## src/rtl/elevator_req_sched.sv

```systemverilog
// Request scheduler for the elevator controller: latches button presses into
// a pending-request register, picks the next target with a SCAN policy and
// offers it to the controller over a valid/ready handshake.
module elevator_req_sched #(
    parameter int NUM_FLOORS = 5,
    parameter int FLOOR_W    = 3
) (
    input  logic                  clk,
    input  logic                  rst_n,
    input  logic [NUM_FLOORS-1:0] btn_req,
    input  logic [FLOOR_W-1:0]    cur_floor,
    input  logic                  arrive,
    input  logic                  tgt_ready,
    output logic                  tgt_valid,
    output logic [FLOOR_W-1:0]    tgt_floor,
    output logic                  dir_up,
    output logic [NUM_FLOORS-1:0] pending
);

    typedef enum logic [1:0] {
        IDLE,
        SELECT,
        ISSUE,
        WAIT_ARRIVE
    } state_t;

    localparam logic [FLOOR_W:0] FLOOR_LIMIT = (FLOOR_W+1)'(NUM_FLOORS);

    state_t                  state;
    logic [NUM_FLOORS-1:0]   btn_prev;
    logic [NUM_FLOORS-1:0]   press;
    logic [NUM_FLOORS-1:0]   clr;
    logic [NUM_FLOORS-1:0]   pending_next;
    logic                    arrive_ok;

    logic                    up_ge_hit;
    logic                    up_gt_hit;
    logic                    dn_le_hit;
    logic                    dn_lt_hit;
    logic [FLOOR_W-1:0]      up_ge;
    logic [FLOOR_W-1:0]      up_gt;
    logic [FLOOR_W-1:0]      dn_le;
    logic [FLOOR_W-1:0]      dn_lt;
    logic [FLOOR_W-1:0]      sel_floor;
    logic                    sel_dir_up;

    // Press detection, arrival qualification and next pending set (clear wins)
    always_comb begin
        press     = btn_req & ~btn_prev;
        arrive_ok = (state == WAIT_ARRIVE) && arrive
                    && ({1'b0, cur_floor} < FLOOR_LIMIT);
        clr       = '0;
        for (int unsigned i = 0; i < NUM_FLOORS; i++) begin
            if (arrive_ok && (cur_floor == FLOOR_W'(i))) begin
                clr[i] = 1'b1;
            end
        end
        pending_next = (pending | press) & ~clr;
    end

    // Nearest pending floor on each side of the car, then the SCAN choice
    always_comb begin
        up_ge_hit  = 1'b0;
        up_gt_hit  = 1'b0;
        dn_le_hit  = 1'b0;
        dn_lt_hit  = 1'b0;
        up_ge      = '0;
        up_gt      = '0;
        dn_le      = '0;
        dn_lt      = '0;
        // ascending scan: first hit above is the lowest, last hit below is the highest
        for (int unsigned i = 0; i < NUM_FLOORS; i++) begin
            if (pending[i]) begin
                if ((FLOOR_W'(i) >= cur_floor) && !up_ge_hit) begin
                    up_ge_hit = 1'b1;
                    up_ge     = FLOOR_W'(i);
                end
                if ((FLOOR_W'(i) > cur_floor) && !up_gt_hit) begin
                    up_gt_hit = 1'b1;
                    up_gt     = FLOOR_W'(i);
                end
                if (FLOOR_W'(i) <= cur_floor) begin
                    dn_le_hit = 1'b1;
                    dn_le     = FLOOR_W'(i);
                end
                if (FLOOR_W'(i) < cur_floor) begin
                    dn_lt_hit = 1'b1;
                    dn_lt     = FLOOR_W'(i);
                end
            end
        end

        sel_floor  = tgt_floor;
        sel_dir_up = dir_up;
        if (dir_up) begin
            if (up_ge_hit) begin
                sel_floor  = up_ge;
                sel_dir_up = 1'b1;
            end else if (dn_lt_hit) begin
                sel_floor  = dn_lt;
                sel_dir_up = 1'b0;
            end
        end else begin
            if (dn_le_hit) begin
                sel_floor  = dn_le;
                sel_dir_up = 1'b0;
            end else if (up_gt_hit) begin
                sel_floor  = up_gt;
                sel_dir_up = 1'b1;
            end
        end
    end

    // Scheduler FSM with registered outputs and request bookkeeping
    always_ff @(posedge clk) begin
        if (!rst_n) begin
            state     <= IDLE;
            btn_prev  <= '0;
            pending   <= '0;
            tgt_valid <= 1'b0;
            tgt_floor <= '0;
            dir_up    <= 1'b1;
        end else begin
            btn_prev <= btn_req;
            pending  <= pending_next;
            case (state)
                IDLE: begin
                    if (pending != '0) begin
                        state <= SELECT;
                    end
                end
                SELECT: begin
                    if (pending == '0) begin
                        state <= IDLE;
                    end else begin
                        tgt_floor <= sel_floor;
                        dir_up    <= sel_dir_up;
                        tgt_valid <= 1'b1;
                        state     <= ISSUE;
                    end
                end
                ISSUE: begin
                    if (tgt_valid && tgt_ready) begin
                        tgt_valid <= 1'b0;
                        state     <= WAIT_ARRIVE;
                    end
                end
                WAIT_ARRIVE: begin
                    if (arrive_ok) begin
                        state <= (pending_next != '0) ? SELECT : IDLE;
                    end
                end
                default: begin
                    state <= IDLE;
                end
            endcase
        end
    end

endmodule

```

## config.mk

```make
export PLATFORM = asap7
export DESIGN_NAME = elevator_req_sched
export DESIGN_NICKNAME = d
export VERILOG_FILES = /design/src/rtl/elevator_req_sched.sv
export SDC_FILE = /design/constraint.sdc
export NUM_CORES = 1
export LEC_CHECK = 0
export ABC_AREA = 1
export BUFFER_PORTS_ARGS = -buffer_cell BUFx4_ASAP7_75t_R
export CAP_MARGIN = 20
export CORE_MARGIN = 1.2
export CORE_UTILIZATION = 57
export CORNER = BC
export DETAILED_ROUTE_END_ITERATION = 6
export GPL_TIMING_DRIVEN = 0
export PLACE_DENSITY = 0.86
export RECOVER_POWER = 50
export SETUP_SLACK_MARGIN = 30.0
export SLEW_MARGIN = 10
export SYNTH_ARGS = -nofsm -noshare
export SYNTH_HDL_FRONTEND = slang
export SYNTH_SLANG_ARGS = --single-unit
```

## constraint.sdc

```tcl
# times in ps, capacitances in fF
create_clock -name clk -period 221 [get_ports clk]
set_input_delay 33.15 -clock clk [delete_from_list [all_inputs] [get_ports clk]]
set_output_delay 33.15 -clock clk [all_outputs]
set_load 2 [all_outputs]
```

# Word-level counts from Yosys, hierarchy flattened
# Index checks and enable logic that the tools add are counted.
[totals] register_bits=17 inputBits=12 output_inout_bits=10 word_cells=169
[classes] magnitude_cmp=19 eq_ne=12 muxes=93 bitwise_logic=6 n_reduce_logical=33
[ops] op="$mux 3" count=29
[ops] op="$mux 1" count=58
[ops] op="$logic_and 1x1->1" count=15
[ops] op="$and 5x5->5" count=2
[ops] op="$not 5->5" count=2
[ops] op="$reduce_bool 5->1" count=2
[ops] op="$mux 2" count=4
[ops] op="$ne 2x2->1 const B" count=4
[ops] op="$pmux 2 s4" count=1
[ops] op="$logic_not 1->1" count=7
[ops] op="$eq 3x2->1 const B" count=2
[ops] op="$ge 1x3->1 const A" count=2
[ops] op="$ge 2x3->1 const A" count=2
[ops] op="$gt 2x3->1 const A" count=2
[ops] op="$le 2x3->1 const A" count=2
[ops] op="$lt 1x3->1 const A" count=2
[ops] op="$lt 2x3->1 const A" count=2
[ops] op="$reduce_and 3->1" count=2
[ops] op="$logic_not 5->1" count=1
[ops] op="$or 5x5->5" count=1
[ops] op="$eq 2x2->1 const B" count=2
[ops] op="$reduce_and 4->1" count=1
[ops] op="$eq 3x1->1 const B" count=1
[ops] op="$eq 3x3->1 const B" count=1
[ops] op="16 further kinds" count=16

# Longest topological paths before layout
[depth] ltp_word=21 depth_mapped=10 mapped_depth_nobuf=9

# Worst setup path before layout
# Ideal clock, no wire load.
[synth_timing] path_kind="register to register" from="reg state[1]" to="reg tgt_valid" setup_time_ps=15.1 arrival_ps=149.1 t_required_ps=205.9 setup_slack_ps=56.8 stages_incl_launch_ff=8 path_buffers=0 synth_period_minus_slack_ps=164.2 cell_sequence="DFFHQNx1 > INVx1 > NOR2x1 > NAND2x2 > INVx3 > AO21x1 > NOR2x1 > OA21x2"
[synth_via] elab_chain_cells=3 word_cells_on_any_way=7 classes_between="eq/ne (4); mux (1); reduce/logical (2)"
[synth_rtl] element="from (decl)" line_no="29" rtl="state_t state;"
[synth_rtl] element="from (signal assigned)" line_no="150" rtl="state <= (pending_next != '0) ? SELECT : IDLE;"
[synth_rtl] element="$eq 2x2->1 or $eq 2x1->1 (tied branches)" line_no="126" rtl="case (state)"
[synth_rtl] element="$ne 2x2->1 (no source line) or $reduce_bool 2->1 (tied branches)"
[synth_rtl] element="$reduce_and 3->1 (no source line)"
[synth_rtl] element="to (signal assigned)" line_no="120" rtl="tgt_valid <= 1'b0;"
[synth_rtl] element="to (signal assigned)" line_no="138" rtl="tgt_valid <= 1'b1;"
[synth_rtl] element="to (signal assigned)" line_no="144" rtl="tgt_valid <= 1'b0;"
[synth_rtl] element="to (decl)" line_no="14" rtl="output logic tgt_valid,"
# Parallel ways exist; a longest one is shown, timed or not.
# A chain may end at the register's enable or synchronous reset.

# Final worst setup path
[layout_timing] from="reg pending[2]" to="reg tgt_floor[0]"
[layout_via] elab_chain_cells=12 word_cells_on_any_way=58 classes_between="eq/ne (1); mux (45); bitwise (1); reduce/logical (11)"
[layout_rtl] element="from (decl)" line_no="17" rtl="output logic [NUM_FLOORS-1:0] pending"
[layout_rtl] element="from (signal assigned)" line_no="125" rtl="pending <= pending_next;"
[layout_rtl] element="$mux 1" line_no="73" rtl="if (pending[i]) begin"
[layout_rtl] element="$logic_not 1->1" line_no="78" rtl="if ((FLOOR_W'(i) > cur_floor) && !up_gt_hit) begin"
[layout_rtl] element="$logic_and 1x1->1" line_no="78"
[layout_rtl] element="$mux 1" line_no="78"
[layout_rtl] element="$mux 1" line_no="73"
[layout_rtl] element="$logic_not 1->1" line_no="78"
[layout_rtl] element="$logic_and 1x1->1" line_no="78"
[layout_rtl] element="$mux 3" line_no="78"
[layout_rtl] element="$mux 3" line_no="73"
[layout_rtl] element="$mux 3" line_no="107" rtl="end else if (up_gt_hit) begin"
[layout_rtl] element="$mux 3" line_no="104" rtl="if (dn_le_hit) begin"
[layout_rtl] element="$mux 3" line_no="95" rtl="if (dir_up) begin"
[layout_rtl] element="to (signal assigned)" line_no="136" rtl="tgt_floor <= sel_floor;"
[layout_rtl] element="to (decl)" line_no="15" rtl="output logic [FLOOR_W-1:0] tgt_floor,"
# Parallel ways exist; a longest one is shown, timed or not. The select of a mux whose other input is x is not followed.

==> flow_metrics.tcl <==
set metrics [dict create \
    outcome "complete, no violations" \
    grt_pass1_vias 1284 \
    fillerInstances 184 \
    tns_ps 0 \
    num_vias 1315 \
    final_cell_area_um2 22.5 \
    rr_endpoint "tgt_floor[0]$_SDFFE_PN0P_" \
    drt_iter0_markers 11 \
    place_ws_ps 42.3 \
    grt_usage 0.0658 \
    postSynthAreaPerCell_um2 0.115 \
    hold_viol 0 \
    drc 0 \
    gp_congestion 0.466 \
    fmax_mhz 5800 \
    wl_per_cell_um 1.43 \
    clkSinkCount 17 \
    yosys_warnings 1 \
    path_class "flop to flop" \
    p_per_area_nw_per_um2 17200 \
    cp_data_required_time_ps 244 \
    postSynthCellCount 162 \
    ys_ff_latch 17 \
    ant_nets 0 \
    r2r_slack_ps 49 \
    endpoint_kind "flop" \
    hpwl_um 281 \
    fin_crit_sh 0.780 \
    finalMaxSlewViolations 0 \
    grt_pass1_wl_um 563 \
    synth_area_um2 18.7 \
    clockRootBuffer "BUFx2" \
    io_pins 22 \
    worstMarginPinSlew_ps 47.4 \
    dr.pass1.iters 2 \
    crit_start "pending[2]$_SDFF_PN0_" \
    hold_class "input port to flop" \
    cts.repair.resized 0 \
    drv_cap 0 \
    grt.overflow.total 0 \
    ir_worst_vdd_mv 8.30 \
    numCtsBuffers 3 \
    cts_tree "done" \
    arrival_ps 196 \
    antenna_cells 0 \
    fp.dieW_um 8.13 \
    area_delta_synth_final_pct 20.1 \
    grt_max_degree 11 \
    drive_gt1_frac 0.374 \
    worstPathMaxFanout 7 \
    synthTopCellsByArea "DFFHQNx1, AOI21x1, NOR2x1" \
    cts_max_level 1 \
    min_from "rst_n" \
    slew_headroom 0.852 \
    coreArea_um2 30.6 \
    post-route-min-period_ps 172 \
    rsz0062_at_grt "no" \
    dieArea_um2 66.1 \
    seq_area_frac_synth 0.265 \
    r2r_cells 9 \
    synth_top_area_cell "DFFHQNx1" \
    synth_top_area_share 0.265 \
    crit_path_start_kind "flop" \
    clkLatencyLatePin_ps 34 \
    r2r-start "pending[2]$_SDFF_PN0_" \
    via_per_inst 5.79 \
    die_h_um 8.13 \
    crit_end "tgt_floor[0]$_SDFFE_PN0P_" \
    synth_nets 174 \
    finalNetCount 200 \
    detail_route.wirelength_um 324 \
    ys_types 22 \
    start_util 0.611 \
    clk_path_buf_depth 2 \
    finalPower_uw 386 \
    layout_common_cells "BUFx4, INVx1, NOR2x1, DFFHQNx1, AOI21x1" \
    clk_pin_slew_ps 25 \
    place_area_um2 22.0 \
    port_buffers 21 \
    fin_ws_ps 48.5 \
    core.rowCount 20 \
    final_common_cell "BUFx4" \
    finClkSkew_ps 3.00 \
    cts_hold_buf 0 \
    setup_viol 0 \
    p_leak_nw 14.1 \
    postCtsSetupBuffers 0 \
]
## flip-flops by register name, summed over array words and instances, names as in the netlist
| signal | count |
|---|---|
| btn_prev | 5 |
| dir_up | 1 |
| pending | 5 |
| state | 2 |
| tgt_floor | 3 |
| tgt_valid | 1 |
## metrics by stage
| stage | hold slack, ps | util | std cells |
|---|---|---|---|
| after floorplan | 33.2 | - | 162 |
| after global placement | 45.1 | 0.719 | 223 |
| final | 12.6 | 0.734 | 227 |
| after detailed placement | 46.4 | 0.719 | 223 |
| after global routing | 11.5 | 0.734 | 227 |
| after CTS | 12.7 | 0.734 | 227 |
## logic make-up (layout without fill, tap and decap cells)
group / count (synthesis) / after routing / share of synthesized area
AOI/OAI and AO/OA: 46 / 46 / 0.269
DFF: 17 / 17 / 0.265
buffers and inverters: 31 / 56 / 0.0959
and+or+nand+nor: 68 / 68 / 0.370
## worst min-delay path by stage
stage | slack [ps] | to | depth (start not counted)
finish | 13 | pending[3]$_SDFF_PN0_ | 2
global route | 12 | pending[3]$_SDFF_PN0_ | 2
CTS | 13 | pending[3]$_SDFF_PN0_ | 2
detailed placement | 46 | tgt_floor[1]$_SDFFE_PN0P_ | 2
global placement | 45 | tgt_floor[1]$_SDFFE_PN0P_ | 2
floorplan | 33 | pending[3]$_SDFF_PN0_ | 1
## where the power goes
part	total (mW)	switching (mW)	internal (mW)
clock network	0.0893	0.0404	0.0489
logic	0.156	0.0890	0.0666
registers	0.141	0.00978	0.131
## cells in the mapped netlist
library cell and number:
OAI21x1 12, NOR2x2 4, BUFx6f 1, BUFx2 1, INVx2 5, AOI21x1 16
NAND2x2 7, INVx1 18, AO21x1 11, OA21x2 5, INVx3 4, DFFHQNx1 17
NAND3x1 3, AND3x4 1, AND2x2 15, NAND2x1 14, AND3x1 7, BUFx4f 1
BUFx3 1, AOI22x1 1, OAI22x1 1, NOR2x1 17
## critical path, cell delays in order (launching register included)
cell      delay, ps
DFFHQNx1         40
BUFx6f           18
AND3x4           21
NAND2x2          10
NAND2x2          14
INVx3            11
NAND2x2          12
AOI21x1          13
OAI21x1          10
AOI21x1           9
## cell type report
cell class              instances  area (um2)  area share
plain buffers                   4       0.423      0.0188
clock buffers                   4       0.452      0.0201
inverters                      27        1.37      0.0610
multi-input cells             114        12.0       0.532
flip-flops and latches         17        4.96       0.221
well taps                      40        1.17      0.0519
repair buffers                 21        2.14      0.0954
## metal layers
layer | part of all wire | track usage | wire, um
M2 | 0.38 | 0.145 | 124
M3 | 0.52 | 0.133 | 167
M4 | 0.059 | 0.0172 | 19
M5 | 0.040 | 0.0239 | 13
M6 | 0 | 0 | 0
M7 | 0 | 0 | 0
(Power assumes the default switching activity.)
